## config.mk

```make
export PLATFORM = asap7
export DESIGN_NAME = instruction_encoder_flat
export DESIGN_NICKNAME = d
export VERILOG_FILES = /design/src/rtl/gpu_isa_pkg.sv /design/src/rtl/instruction_encoder_if.sv /design/src/rtl/instr_fifo.sv /design/src/rtl/instruction_encoder.sv /design/src/flat_wrapper.sv
export SDC_FILE = /design/constraint.sdc
export NUM_CORES = 1
export LEC_CHECK = 0
export BUFFER_PORTS_ARGS = -buffer_cell BUFx2_ASAP7_75t_R
export CORE_ASPECT_RATIO = 1.25
export CORE_MARGIN = 1
export CORE_UTILIZATION = 29
export CORNER = BC
export CTS_CLUSTER_SIZE = 25
export DETAILED_ROUTE_END_ITERATION = 12
export GPL_ROUTABILITY_DRIVEN = 0
export GPL_TIMING_DRIVEN = 0
export HOLD_SLACK_MARGIN = 5.0
export MAX_ROUTING_LAYER = M5
export PLACE_DENSITY = 0.55
export RECOVER_POWER = 25
export SLEW_MARGIN = 5
export SYNTH_ARGS = -nofsm -noshare
export SYNTH_HDL_FRONTEND = slang
export SYNTH_SLANG_ARGS = --single-unit
```

## constraint.sdc

```tcl
# times in ps, capacitances in fF
create_clock -name clk -period 345 [get_ports clk]
set_input_delay 34.5 -clock clk [delete_from_list [all_inputs] [get_ports clk]]
set_output_delay 34.5 -clock clk [all_outputs]
set_load 2 [all_outputs]
```

## src/rtl/gpu_isa_pkg.sv

```systemverilog
// rtl/gpu_isa_pkg.sv - shared ISA constants, field positions, encoder states and encode helpers
package gpu_isa_pkg;

  localparam logic [3:0] OP_NOP   = 4'h0;
  localparam logic [3:0] OP_BRNZP = 4'h1;
  localparam logic [3:0] OP_CMP   = 4'h2;
  localparam logic [3:0] OP_ADD   = 4'h3;
  localparam logic [3:0] OP_SUB   = 4'h4;
  localparam logic [3:0] OP_MUL   = 4'h5;
  localparam logic [3:0] OP_DIV   = 4'h6;
  localparam logic [3:0] OP_LDR   = 4'h7;
  localparam logic [3:0] OP_STR   = 4'h8;
  localparam logic [3:0] OP_CONST = 4'h9;
  localparam logic [3:0] OP_RET   = 4'hF;

  localparam int OPCODE_LSB = 12;
  localparam int RD_LSB     = 8;
  localparam int RS_LSB     = 4;
  localparam int RT_LSB     = 0;
  localparam int NZP_LSB    = 9;
  localparam int IMM_LSB    = 0;

  typedef enum logic [1:0] {
    S_IDLE,
    S_ACTIVE,
    S_DRAIN,
    S_DONE
  } enc_state_t;

  // 1010..1110 are reserved; everything else is a real instruction
  function automatic logic opcode_legal(input logic [3:0] op);
    return (op <= OP_CONST) || (op == OP_RET);
  endfunction

  function automatic logic [15:0] encode_word(
    input logic [3:0] op,
    input logic [3:0] rd,
    input logic [3:0] rs,
    input logic [3:0] rt,
    input logic [2:0] nzp,
    input logic [7:0] imm
  );
    logic [15:0] w;
    w = '0;
    w[OPCODE_LSB +: 4] = op;
    case (op)
      OP_ADD, OP_SUB, OP_MUL, OP_DIV: begin
        w[RD_LSB +: 4] = rd;
        w[RS_LSB +: 4] = rs;
        w[RT_LSB +: 4] = rt;
      end
      OP_CMP, OP_STR: begin
        w[RS_LSB +: 4] = rs;
        w[RT_LSB +: 4] = rt;
      end
      OP_LDR: begin
        w[RD_LSB +: 4] = rd;
        w[RS_LSB +: 4] = rs;
      end
      OP_BRNZP: begin
        w[NZP_LSB +: 3] = nzp;
        w[IMM_LSB +: 8] = imm;
      end
      OP_CONST: begin
        w[RD_LSB +: 4]  = rd;
        w[IMM_LSB +: 8] = imm;
      end
      OP_NOP, OP_RET: ;
      default: ;
    endcase
    return w;
  endfunction

endpackage

```

## src/rtl/instruction_encoder_if.sv

```systemverilog
// rtl/instruction_encoder_if.sv - instruction-field input and program-memory write handshakes
interface instruction_encoder_if #(
  parameter int ADDR_BITS = 8
);

  logic                 in_valid;
  logic                 in_ready;
  logic [3:0]           in_opcode;
  logic [3:0]           in_rd;
  logic [3:0]           in_rs;
  logic [3:0]           in_rt;
  logic [2:0]           in_nzp;
  logic [7:0]           in_imm;

  logic                 mem_write_valid;
  logic                 mem_write_ready;
  logic [ADDR_BITS-1:0] mem_write_address;
  logic [15:0]          mem_write_data;

  modport master (
    output in_valid, in_opcode, in_rd, in_rs, in_rt, in_nzp, in_imm,
    input  in_ready,
    input  mem_write_valid, mem_write_address, mem_write_data,
    output mem_write_ready
  );

  modport slave (
    input  in_valid, in_opcode, in_rd, in_rs, in_rt, in_nzp, in_imm,
    output in_ready,
    output mem_write_valid, mem_write_address, mem_write_data,
    input  mem_write_ready
  );

endinterface

```

## src/rtl/instr_fifo.sv

```systemverilog
// rtl/instr_fifo.sv - synchronous FIFO holding encoded words awaiting program-memory writes
module instr_fifo #(
  parameter int DEPTH = 4,
  parameter int WIDTH = 16
) (
  input  logic             clk,
  input  logic             reset,
  input  logic             push,
  input  logic [WIDTH-1:0] push_data,
  input  logic             pop,
  output logic [WIDTH-1:0] pop_data,
  output logic             full,
  output logic             empty
);

  localparam int PTR_BITS = $clog2(DEPTH);

  logic [WIDTH-1:0]  mem [DEPTH];
  logic [PTR_BITS:0] wr_ptr;
  logic [PTR_BITS:0] rd_ptr;
  logic              do_push;
  logic              do_pop;

  // extra pointer bit distinguishes full from empty when the indices match
  assign empty    = (wr_ptr == rd_ptr);
  assign full     = (wr_ptr[PTR_BITS] != rd_ptr[PTR_BITS]) &&
                    (wr_ptr[PTR_BITS-1:0] == rd_ptr[PTR_BITS-1:0]);
  assign do_push  = push && !full;
  assign do_pop   = pop && !empty;
  assign pop_data = mem[rd_ptr[PTR_BITS-1:0]];

  always_ff @(posedge clk) begin
    if (reset) begin
      wr_ptr <= '0;
      rd_ptr <= '0;
    end else begin
      if (do_push) wr_ptr <= wr_ptr + (PTR_BITS+1)'(1);
      if (do_pop)  rd_ptr <= rd_ptr + (PTR_BITS+1)'(1);
    end
  end

  always_ff @(posedge clk) begin
    if (do_push) mem[wr_ptr[PTR_BITS-1:0]] <= push_data;
  end

endmodule

```

## src/rtl/instruction_encoder.sv

```systemverilog
// rtl/instruction_encoder.sv - encodes instruction fields into 16-bit words and streams them to program memory
module instruction_encoder #(
  parameter int FIFO_DEPTH = 4,
  parameter int ADDR_BITS  = 8
) (
  input  logic                 clk,
  input  logic                 reset,
  input  logic                 start,
  input  logic [ADDR_BITS-1:0] base_address,
  instruction_encoder_if.slave bus,
  output logic                 busy,
  output logic                 done,
  output logic                 err_opcode,
  output logic                 err_overflow
);

  import gpu_isa_pkg::*;

  localparam logic [ADDR_BITS:0] ADDR_SPACE = {1'b1, {ADDR_BITS{1'b0}}};

  enc_state_t           state;
  enc_state_t           state_next;
  logic [ADDR_BITS-1:0] head_address;
  logic [ADDR_BITS:0]   word_count;
  logic                 fifo_full;
  logic                 fifo_empty;
  logic [15:0]          fifo_data;
  logic                 start_ok;
  logic                 accept;
  logic                 legal;
  logic                 room;
  logic                 push;
  logic                 pop;

  assign start_ok = start && ((state == S_IDLE) || (state == S_DONE));
  assign legal    = opcode_legal(bus.in_opcode);
  assign room     = (word_count < ADDR_SPACE);
  assign accept   = bus.in_valid && bus.in_ready;
  assign push     = accept && legal && room;
  assign pop      = bus.mem_write_valid && bus.mem_write_ready;

  assign bus.in_ready          = (state == S_ACTIVE) && !fifo_full;
  assign bus.mem_write_valid   = !fifo_empty;
  assign bus.mem_write_address = bus.mem_write_valid ? head_address : '0;
  assign bus.mem_write_data    = bus.mem_write_valid ? fifo_data : '0;
  assign busy                  = (state == S_ACTIVE) || (state == S_DRAIN);
  assign done                  = (state == S_DONE);

  instr_fifo #(
    .DEPTH (FIFO_DEPTH),
    .WIDTH (16)
  ) u_fifo (
    .clk       (clk),
    .reset     (reset),
    .push      (push),
    .push_data (encode_word(bus.in_opcode, bus.in_rd, bus.in_rs, bus.in_rt,
                            bus.in_nzp, bus.in_imm)),
    .pop       (pop),
    .pop_data  (fifo_data),
    .full      (fifo_full),
    .empty     (fifo_empty)
  );

  always_ff @(posedge clk) begin
    if (reset) begin
      state <= S_IDLE;
    end else begin
      state <= state_next;
    end
  end

  // a RET ends the session even when it was dropped for lack of address space
  always_comb begin
    state_next = state;
    case (state)
      S_IDLE, S_DONE: if (start) state_next = S_ACTIVE;
      S_ACTIVE:       if (accept && (bus.in_opcode == OP_RET)) state_next = S_DRAIN;
      S_DRAIN:        if (fifo_empty) state_next = S_DONE;
      default:        state_next = S_IDLE;
    endcase
  end

  // the head address tracks writes, so dropped opcodes never leave a hole
  always_ff @(posedge clk) begin
    if (reset) begin
      head_address <= '0;
      word_count   <= '0;
      err_opcode   <= 1'b0;
      err_overflow <= 1'b0;
    end else if (start_ok) begin
      head_address <= base_address;
      word_count   <= '0;
      err_opcode   <= 1'b0;
      err_overflow <= 1'b0;
    end else begin
      if (pop)                      head_address <= head_address + ADDR_BITS'(1);
      if (push)                     word_count   <= word_count + (ADDR_BITS+1)'(1);
      if (accept && !legal)         err_opcode   <= 1'b1;
      if (accept && legal && !room) err_overflow <= 1'b1;
    end
  end

endmodule

```

## src/flat_wrapper.sv

```systemverilog
// flat-port wrapper written by rule: the top's interface ports become plain ports
module instruction_encoder_flat import gpu_isa_pkg::*;
#(
  parameter int FIFO_DEPTH = 4,
  parameter int ADDR_BITS  = 8
)
  (clk, reset, start, base_address, busy, done, err_opcode, err_overflow, bus_in_valid, bus_in_opcode, bus_in_rd, bus_in_rs, bus_in_rt, bus_in_nzp, bus_in_imm, bus_in_ready, bus_mem_write_valid, bus_mem_write_address, bus_mem_write_data, bus_mem_write_ready);
  instruction_encoder_if #(.ADDR_BITS(ADDR_BITS)) bus_i ();
  input  logic clk;
  input  logic reset;
  input  logic start;
  input  logic [ADDR_BITS-1:0] base_address;
  output logic busy;
  output logic done;
  output logic err_opcode;
  output logic err_overflow;
  input wire logic [$bits(bus_i.in_valid)-1:0] bus_in_valid;
  input wire logic [$bits(bus_i.in_opcode)-1:0] bus_in_opcode;
  input wire logic [$bits(bus_i.in_rd)-1:0] bus_in_rd;
  input wire logic [$bits(bus_i.in_rs)-1:0] bus_in_rs;
  input wire logic [$bits(bus_i.in_rt)-1:0] bus_in_rt;
  input wire logic [$bits(bus_i.in_nzp)-1:0] bus_in_nzp;
  input wire logic [$bits(bus_i.in_imm)-1:0] bus_in_imm;
  output wire logic [$bits(bus_i.in_ready)-1:0] bus_in_ready;
  output wire logic [$bits(bus_i.mem_write_valid)-1:0] bus_mem_write_valid;
  output wire logic [$bits(bus_i.mem_write_address)-1:0] bus_mem_write_address;
  output wire logic [$bits(bus_i.mem_write_data)-1:0] bus_mem_write_data;
  input wire logic [$bits(bus_i.mem_write_ready)-1:0] bus_mem_write_ready;
  assign bus_i.in_valid = bus_in_valid;
  assign bus_i.in_opcode = bus_in_opcode;
  assign bus_i.in_rd = bus_in_rd;
  assign bus_i.in_rs = bus_in_rs;
  assign bus_i.in_rt = bus_in_rt;
  assign bus_i.in_nzp = bus_in_nzp;
  assign bus_i.in_imm = bus_in_imm;
  assign bus_in_ready = bus_i.in_ready;
  assign bus_mem_write_valid = bus_i.mem_write_valid;
  assign bus_mem_write_address = bus_i.mem_write_address;
  assign bus_mem_write_data = bus_i.mem_write_data;
  assign bus_i.mem_write_ready = bus_mem_write_ready;
  instruction_encoder #(.FIFO_DEPTH(FIFO_DEPTH), .ADDR_BITS(ADDR_BITS)) u_core (.clk(clk), .reset(reset), .start(start), .base_address(base_address), .bus(bus_i), .busy(busy), .done(done), .err_opcode(err_opcode), .err_overflow(err_overflow));
endmodule
```

==> results of run 1 <==
cell families (layout without fill, tap and decap cells):
kind of cell	Yosys count	count (layout)
compound gates	169	169
buf+inv	85	173
xor+xnor	12	12
simple gates	183	183
flops	93	93
what timing repair did:
| item | in CTS | in global routing |
|---|---|---|
| gates resized for setup | 0 | 0 |
| endpoints found under the hold margin | 4 | 0 |
| hold buffers | 4 | 0 |
worst paths after layout:
kind                           startpoint                    end  slack [ps]  cells after the start
setup / recovery  u_core.u_fifo.wr_ptr[1]  bus_mem_write_data[0]          25                      7
setup reg to reg  u_core.u_fifo.wr_ptr[0]   u_core.word_count[2]         102                      7
hold / removal                      reset        u_core.state[1]           8                      3
hold reg to reg       u_core.err_overflow    u_core.err_overflow          38                      1
registers in the layout (all words and copies together), names as in the netlist, named ones only:
| register | flops |
|---|---|
| u_core.err_opcode | 1 |
| u_core.err_overflow | 1 |
| u_core.head_address | 8 |
| u_core.state | 2 |
| u_core.u_fifo.mem | 64 |
| u_core.u_fifo.rd_ptr | 3 |
| u_core.u_fifo.wr_ptr | 3 |
| u_core.word_count | 9 |
final cells by class:
class / count / area (um2) / area share
multi-input combinational: 364 / 36.9 / 0.460
sequential: 93 / 27.1 / 0.338
timing repair buffer: 72 / 5.25 / 0.0654
tap: 126 / 3.67 / 0.0458
buffer: 36 / 2.71 / 0.0338
clock buffer: 14 / 2.26 / 0.0282
inverter: 49 / 2.16 / 0.0269
clock inverter: 2 / 0.175 / 0.00218
power by group through the flow:
| stage | logic [mW] | clock network [mW] | registers, mW |
|---|---|---|---|
| finish | 0.342 | 0.325 | 0.547 |
| global route | 0.358 | 0.341 | 0.550 |
| CTS | 0.345 | 0.327 | 0.547 |
| detailed placement | 0.342 | 0 | 0.564 |
| global placement | 0.340 | 0 | 0.563 |
| floorplan | 0.279 | 0 | 0.560 |
worst register-to-register path, stage by stage, from the launching register on:
cell      delay [ps]
DFFHQNx1          56
XNOR2x1           28
AND3x1            31
OR5x1             36
BUFx2             22
BUFx2             29
OAI21x1           12
OA211x2           21
layout by cell type (no fill, tap or decap), types with 4 or more instances in the layout:
cell | netlist | layout
NAND2x1 | 103 | 103
BUFx2 | 26 | 102
DFFHQNx1 | 93 | 93
OA21x2 | 86 | 86
INVx1 | 48 | 48
OA211x2 | 40 | 40
AND2x2 | 18 | 18
OR3x1 | 15 | 15
AO32x1 | 15 | 15
AO21x1 | 12 | 12
NOR2x1 | 11 | 11
AND3x1 | 9 | 10
OAI21x1 | 10 | 10
OR4x1 | 9 | 9
BUFx4 | 0 | 9
XOR2x2 | 6 | 6
BUFx3 | 9 | 6
OR2x2 | 6 | 6
AOI21x1 | 5 | 5
XNOR2x2 | 4 | 4
OR5x1 | 4 | 4
AND4x1 | 4 | 4
metrics by stage:
| step | hold slack [ps] | instances | power [mW] | setup slack, ps | util |
|---|---|---|---|---|---|
| global route | 5.21 | 756 | 1.25 | 13.8 | 0.344 |
| finish | 7.58 | 756 | 1.21 | 24.6 | 0.344 |
| CTS | 6.20 | 756 | 1.22 | 32.6 | 0.344 |
| floorplan | 35.2 | 542 | 0.839 | 127 | - |
| detailed placement | 37.3 | 736 | 0.906 | 89.7 | 0.333 |
| global placement | 36.4 | 736 | 0.903 | 90.1 | 0.333 |
metal layers:
layer / wire length, um / GRT usage / part of all wire
M7: 0 / - / 0
M6: 0 / - / 0
M5: 40 / 0.0193 / 0.024
M4: 112 / 0.0156 / 0.068
M3: 846 / 0.140 / 0.51
M2: 655 / 0.149 / 0.40
==> flow_summary.json, run 1 <==
{
  "outcome": "completed",
  "final_area_um2": 80.2,
  "p_int_mw": 0.876,
  "synth_comb_area_leader": "compound AO/OA/AOI/OAI gates",
  "postCtsSetupRepairBufs": 0,
  "dp_hpwl_mm": 1.20,
  "syn_to_final_growth_pct": 16.3,
  "fmax_mhz": 3120,
  "synth.cell_area_um2": 69.0,
  "p_switching_mw": 0.338,
  "critical_path.endpoint_type": "output port",
  "syn_nets": 582,
  "hold_class": "input pin to register",
  "grt_pass1_vias": 4850,
  "fin_crit_sh": 0.929,
  "netlist_instances": 542,
  "crit_required_ps": 311,
  "relSlewSlack": 0.832,
  "tns_ps": 0,
  "io_buffer_count": 68,
  "yosys_warnings": 1,
  "p_clk_frac": 0.268,
  "num-fill-cells": 1130,
  "cp_slowest_cell": "DFFHQNx1",
  "ioPinCount": 70,
  "rows": 63,
  "start_util": 0.296,
  "synth-main-ff-cell": "DFFHQNx1",
  "synth-xor-area-share": 0.0283,
  "synth-simple-area-share": 0.242,
  "crit_buf_inv": 4,
  "report.final.slew_viol_count": 0,
  "post_drt_wl_per_cell_um": 2.19,
  "grt-ovfl-total": 0,
  "drt_iter0_drc": 151,
  "max_stage_delay_ps": 58,
  "synth_area_leaders": "DFFHQNx1, NAND2x1, OA21x2",
  "die_w_um": 15.8,
  "worstPathCellList": "XNOR2x1, AND3x1, BUFx2, INVx2, BUFx2, OA21x2, BUFx2",
  "cts_buffers": 9,
  "power_frac_comb": 0.282,
  "insertion_delay_ps": 50,
  "seqPwrFrac": 0.450,
  "drive_above_1_share": 0.459,
  "worstMarginPinSlew_ps": 53.8,
  "placed_area_um2": 77.6,
  "powerDensity_nw_per_um2": 15100,
  "synth_common_cells": "NAND2x1, DFFHQNx1, OA21x2",
  "synthAdderAreaFrac": 0,
  "clockBufferDepth": 2,
  "p_sw_frac": 0.279,
  "path_delay_family": "buffers and inverters",
  "nNetsFinal": 665,
  "ant_nets": 0,
  "period_minus_slack_ps": 320,
  "cts_sinks": 93,
  "grt_max_degree": 16,
  "crit_path_start_kind": "register",
  "htree_num_levels": 3,
  "root_buffer": "BUFx4",
  "ys_seq_area_frac": 0.393,
  "die_y_um": 19.2,
  "synth_most_common_cell": "NAND2x1",
  "viasPerCell": 6.70,
  "p_leak_nw": 52.2,
  "synth_area_per_cell_um2": 0.127,
  "via_count": 5062,
  "finalSetupViolations": 0,
  "remaining_drc_errors": 0,
  "synth_cell_types": 29,
  "synth-compound-area-share": 0.264,
  "cap_violations": 0,
  "cts_tree": "built",
  "fin_skew_ps": 3.52,
  "worstPathArrival_ps": 286,
  "cp_max_fo": 10,
  "grtUsageTotal": 0.0873,
  "ys_seq_elements": 93,
  "die_area_um2": 304,
  "drt_wl_total_mm": 1.66,
  "hold_viol": 0,
  "worstSetupPathType": "register to output port",
  "rsz0062_at_grt": "no",
  "diodes": 0,
  "core_area_um2": 233,
  "grt_pass1_wl_mm": 2.52,
  "dr.pass1.iters": 3,
  "cpMostUsedCell": "BUFx2",
  "yosysTopAreaCellShare": 0.393,
  "synth_largest_area_cell": "DFFHQNx1",
  "ir_worst_vdd_mv": 3.08,
  "clk_pin_slew_worst_paths_ps": 22,
  "async_flop_share": 0
}
No activity file was read; power rests on OpenSTA's default activity.
==> inputs of run 2 (changes only) <==
--- a/config.mk
+++ b/config.mk
@@ -18,6 +18,7 @@
 export MAX_ROUTING_LAYER = M5
 export PLACE_DENSITY = 0.55
 export RECOVER_POWER = 25
+export REMOVE_ABC_BUFFERS = 1
 export SLEW_MARGIN = 5
 export SYNTH_ARGS = -nofsm -noshare
 export SYNTH_HDL_FRONTEND = slang
==> flow_summary.json, run 2 (synthesis gave the netlist of run 1 again) <==
{
  "fin_crit_sh": 0.915,
  "outcome": "completed",
  "io_buffer_count": 69,
  "via_count": 4860,
  "viasPerCell": 6.70,
  "fin_cells": 725,
  "ctsResizeCount": 0,
  "relSlewSlack": 0.274,
  "min_path_cells": 3,
  "p_clk_frac": 0.241,
  "reg2reg_slack_ps": 40,
  "r2r_start": "u_core.u_fifo.wr_ptr[0]",
  "insertion_delay_ps": 50,
  "worstMarginPinSlew_ps": 232,
  "core_area_um2": 233,
  "dp_hpwl_um": 977,
  "p_int_mw": 0.814,
  "cts_sinks": 93,
  "final_common_cell": "NAND2x1",
  "ant_nets": 0,
  "diodes": 0,
  "tns_ps": 0,
  "p_switching_mw": 0.346,
  "power_frac_comb": 0.284,
  "syn_to_final_growth_pct": 13.2,
  "root_buffer": "BUFx4",
  "fmax_mhz": 3170,
  "grt_pass1_wl_mm": 2.30,
  "powerDensity_nw_per_um2": 14900,
  "worst_hold_path.endpoint": "u_core.head_address[5]",
  "worstRegToRegCells": 5,
  "crit_path_start_kind": "register",
  "drive_above_1_share": 0.432,
  "nNetsFinal": 634,
  "final_area_um2": 78.1,
  "cts_tree": "built",
  "clockBufferDepth": 2,
  "postCtsSetupRepairBufs": 0,
  "p_leak_nw": 49.5,
  "die_w_um": 15.8,
  "dr.pass1.iters": 4,
  "rows": 63,
  "seqPwrFrac": 0.475,
  "report.final.slew_viol_count": 0,
  "htree_num_levels": 3,
  "placed_area_um2": 75.2,
  "crit_required_ps": 311,
  "finalSetupViolations": 0,
  "hold_start": "base_address[5]",
  "p_sw_frac": 0.298,
  "grtUsageTotal": 0.0776,
  "cp_max_fo": 19,
  "drt_wl_total_mm": 1.45,
  "die_area_um2": 304,
  "critical_path.endpoint_type": "output port",
  "die_y_um": 19.2,
  "largest_register_ffs": 64,
  "cts_hold_buf": 6,
  "grt_pass1_vias": 4595,
  "ir_worst_vdd_mv": 3.04,
  "post_drt_wl_per_cell_um": 1.99,
  "hold_viol": 0,
  "drt_iter0_drc": 86,
  "grt_max_degree": 41,
  "cap_violations": 0,
  "fin_skew_ps": 3.90,
  "period_minus_slack_ps": 316,
  "clk_pin_slew_worst_paths_ps": 23,
  "layout_common_cells": "NAND2x1, DFFHQNx1, OA21x2",
  "r2r_end": "u_core.u_fifo.wr_ptr[2]",
  "grt-ovfl-total": 0,
  "worstPathArrival_ps": 281,
  "worstSetupPathType": "register to output port",
  "rsz0062_at_grt": "no",
  "hold_class": "input pin to register",
  "ioPinCount": 70,
  "remaining_drc_errors": 0,
  "placed_cells": 702,
  "start_util": 0.296,
  "cts_buffers": 9
}
==> run 2: layout make-up <==
type                    instances  area [um2]
flip-flops and latches         93        27.1
well taps                     126        3.67
clock buffers                  11        1.43
inverters                      49        2.16
fillers                      1076         155
multi-input cells             364        36.9
clock inverters                 5       0.991
repair buffers                 77        5.86
==> run 2: critical path: stages, from the launching register on <==
cell and delay, ps:
DFFHQNx1 58, XNOR2x1 24, AND3x1 53, INVx2 44, OA21x2 26, BUFx2 15
==> run 2: through the flow <==
stage          hold slack (ps)  setup slack [ps]  utilization  total power [mW]
2_1_floorplan             29.2              67.4            -             0.828
3_3_place_gp              36.7              14.9        0.321             0.895
3_5_place_dp              36.9              17.0        0.322             0.899
4_1_cts                   5.29              25.7        0.335              1.17
5_1_grt                   6.07              15.2        0.335              1.20
6_report                  8.36              29.2        0.335              1.16
==> run 2: how the worst max path moves through the flow <==
stage	from	to	slack [ps]	cells after the start
after floorplan	register	bus_mem_write_data[0]	67	2
after global placement	register	bus_mem_write_data[13]	15	3
after detailed placement	bus_in_opcode[3]	u_core.u_fifo.wr_ptr[2]	17	6
after CTS	u_core.u_fifo.wr_ptr[0]	bus_mem_write_data[15]	26	5
after global routing	u_core.u_fifo.wr_ptr[1]	bus_mem_write_data[15]	15	5
final	u_core.u_fifo.wr_ptr[0]	bus_mem_write_data[13]	29	5
==> run 2: power groups by stage <==
stage	clock [mW]	sequential (mW)	combinational, mW
floorplan	0	0.565	0.263
global placement	0	0.570	0.325
detailed placement	0	0.569	0.330
CTS	0.283	0.552	0.333
global route	0.296	0.556	0.347
finish	0.279	0.552	0.330
==> run 2: per-layer routing <==
metal / track usage / routed length (um) / vias up
M4: 0.0153 / 93 / 39
M2: 0.140 / 618 / 2640
M5: 0.0247 / 56 / 0
M1: - / - / 1948
M3: 0.112 / 677 / 233
M7: - / 0 / -
M6: - / 0 / 0
==> inputs of run 3 (changes only) <==
--- a/config.mk
+++ b/config.mk
@@ -7,7 +7,7 @@
 export LEC_CHECK = 0
 export BUFFER_PORTS_ARGS = -buffer_cell BUFx2_ASAP7_75t_R
 export CORE_ASPECT_RATIO = 1.25
-export CORE_MARGIN = 1
+export CORE_MARGIN = 3
 export CORE_UTILIZATION = 29
 export CORNER = BC
 export CTS_CLUSTER_SIZE = 25
@@ -16,7 +16,7 @@
 export GPL_TIMING_DRIVEN = 0
 export HOLD_SLACK_MARGIN = 5.0
 export MAX_ROUTING_LAYER = M5
-export PLACE_DENSITY = 0.55
+export PLACE_DENSITY = 0.56
 export RECOVER_POWER = 25
 export REMOVE_ABC_BUFFERS = 1
 export SLEW_MARGIN = 5
==> constraint.sdc (replaced) <==
# times in ps, capacitances in fF
create_clock -name clk -period 275 [get_ports clk]
set_input_delay 27.5 -clock clk [delete_from_list [all_inputs] [get_ports clk]]
set_output_delay 27.5 -clock clk [all_outputs]
set_load 2 [all_outputs]
==> flow_summary.json, run 3 (synthesis gave the netlist of run 1 again) <==
{
  "num-fill-cells": 1086,
  "core_area_um2": 231,
  "fmax_mhz": 3820,
  "hold_viol": 0,
  "grt-ovfl-total": 0,
  "final_area_um2": 78.9,
  "pre_cts_ws_ps": -50.6,
  "relSlewSlack": 0.544,
  "syn_to_final_growth_pct": 14.4,
  "rsz0062_at_grt": "no",
  "cts_buffers": 9,
  "dr.pass1.iters": 2,
  "multi_input_area_um2": 37.0,
  "ir_worst_vdd_mv": 4.90,
  "worstSetupPathType": "register to output port",
  "grt_pass1_wl_mm": 2.45,
  "final_common_cell": "NAND2x1",
  "worstPathCellList": "BUFx16f, OA211x2, OA21x2, BUFx2",
  "diodes": 0,
  "rows": 62,
  "setup_slack_ps": 12.9,
  "cts_tree": "built",
  "largest_register_ffs": 64,
  "crit_buf_inv": 2,
  "worstMarginPinSlew_ps": 146,
  "clk_pin_slew_worst_paths_ps": 19,
  "powerDensity_nw_per_um2": 19100,
  "die_area_um2": 460,
  "crit_path_start_kind": "register",
  "insertion_delay_ps": 49,
  "start_util": 0.299,
  "ioPinCount": 70,
  "cts_sinks": 93,
  "remaining_drc_errors": 0,
  "max_stage_delay_ps": 70,
  "seq_area_um2": 27.2,
  "drt_wl_total_mm": 1.62,
  "cp_slowest_cell": "DFFHQNx3",
  "drive_above_1_share": 0.455,
  "grtUsagem3": 0.0738,
  "die_w_um": 19.8,
  "io_buffer_count": 69,
  "period_minus_slack_ps": 262,
  "worstPathArrival_ps": 235,
  "m3WireLength_um": 689,
  "m2_usage": 0.0923,
  "report.final.slew_viol_count": 0,
  "grt_max_degree": 41,
  "root_buffer": "BUFx4",
  "via_count": 4961,
  "use_m4": 0.0285,
  "drt-m2-wl_um": 641,
  "grtUsageTotal": 0.0546,
  "wl_m4_um": 237,
  "ant_nets": 0,
  "cp_max_fo": 40,
  "grt_pass1_vias": 4516,
  "fin_skew_ps": 3.14,
  "outcome": "completed",
  "critical_path.endpoint_type": "output port",
  "viasPerCell": 6.79,
  "placed_area_um2": 75.1,
  "cap_violations": 0,
  "tns_ps": 0,
  "p_leak_nw": 51.0,
  "post_drt_wl_per_cell_um": 2.21,
  "finalPower_mw": 1.51,
  "busiest_layer": "M2",
  "hold_class": "input pin to register",
  "fin_crit_sh": 0.953,
  "fin_hold_ws_ps": 8.22,
  "htree_num_levels": 3,
  "clockBufferDepth": 2,
  "layout_common_cells": "NAND2x1, DFFHQNx1, OA21x2",
  "drt_iter0_drc": 82,
  "finalSetupViolations": 0,
  "die_y_um": 23.2,
  "crit_required_ps": 248,
  "nNetsFinal": 642,
  "dp_hpwl_mm": 1.11,
  "path_delay_family": "flip-flops"
}
run 3: timing repair:
action	4_1_cts	5_1_grt
setup endpoints to repair	77	32
setup buffers	0	1
hold buffers	14	0
cloned	0	0
resized for setup	10	3
hold endpoints to repair	21	0
run 3: cell type report:
type	count	share of cell area
Multi-Input combinational cell	364	0.469
Sequential cell	93	0.344
Timing Repair Buffer	85	0.0826
Tap cell	124	0.0458
Clock buffer	16	0.0299
Inverter	49	0.0279
run 3: worst paths after layout:
check / startpoint / end / slack [ps] / cells after the start
worst max-delay path: register / bus_mem_write_data[3] / 13 / 4
worst min-delay path: base_address[7] / u_core.head_address[7] / 8 / 3
worst max register to register: u_core.u_fifo.wr_ptr[0] / u_core.u_fifo.mem[3][10] / 18 / 5
worst min register to register: u_core.err_overflow / u_core.err_overflow / 37 / 1
run 3: through the flow:
stage,utilization,std cells
finish,0.342,731
global route,0.342,731
CTS,0.341,730
detailed placement,0.326,700
global placement,0.325,699
floorplan,-,506
run 3: worst min-delay path: cells and delay by family:
family | cells | cell delay (ps)
buf+inv | 1 | 11
simple gates | 2 | 31
run 3: power by group:
group / total (mW) / internal (mW) / switching (mW)
sequential: 0.693 / 0.626 / 0.0674
combinational: 0.421 / 0.250 / 0.171
clock: 0.393 / 0.222 / 0.172
total: 1.51 / 1.10 / 0.410
run 3: routing by layer:
metal	share of wire	vias to the layer above
M1	-	1964
M2	0.40	2675
M3	0.43	291
M4	0.15	31
M5	0.030	0
M6	0	0
M7	0	-
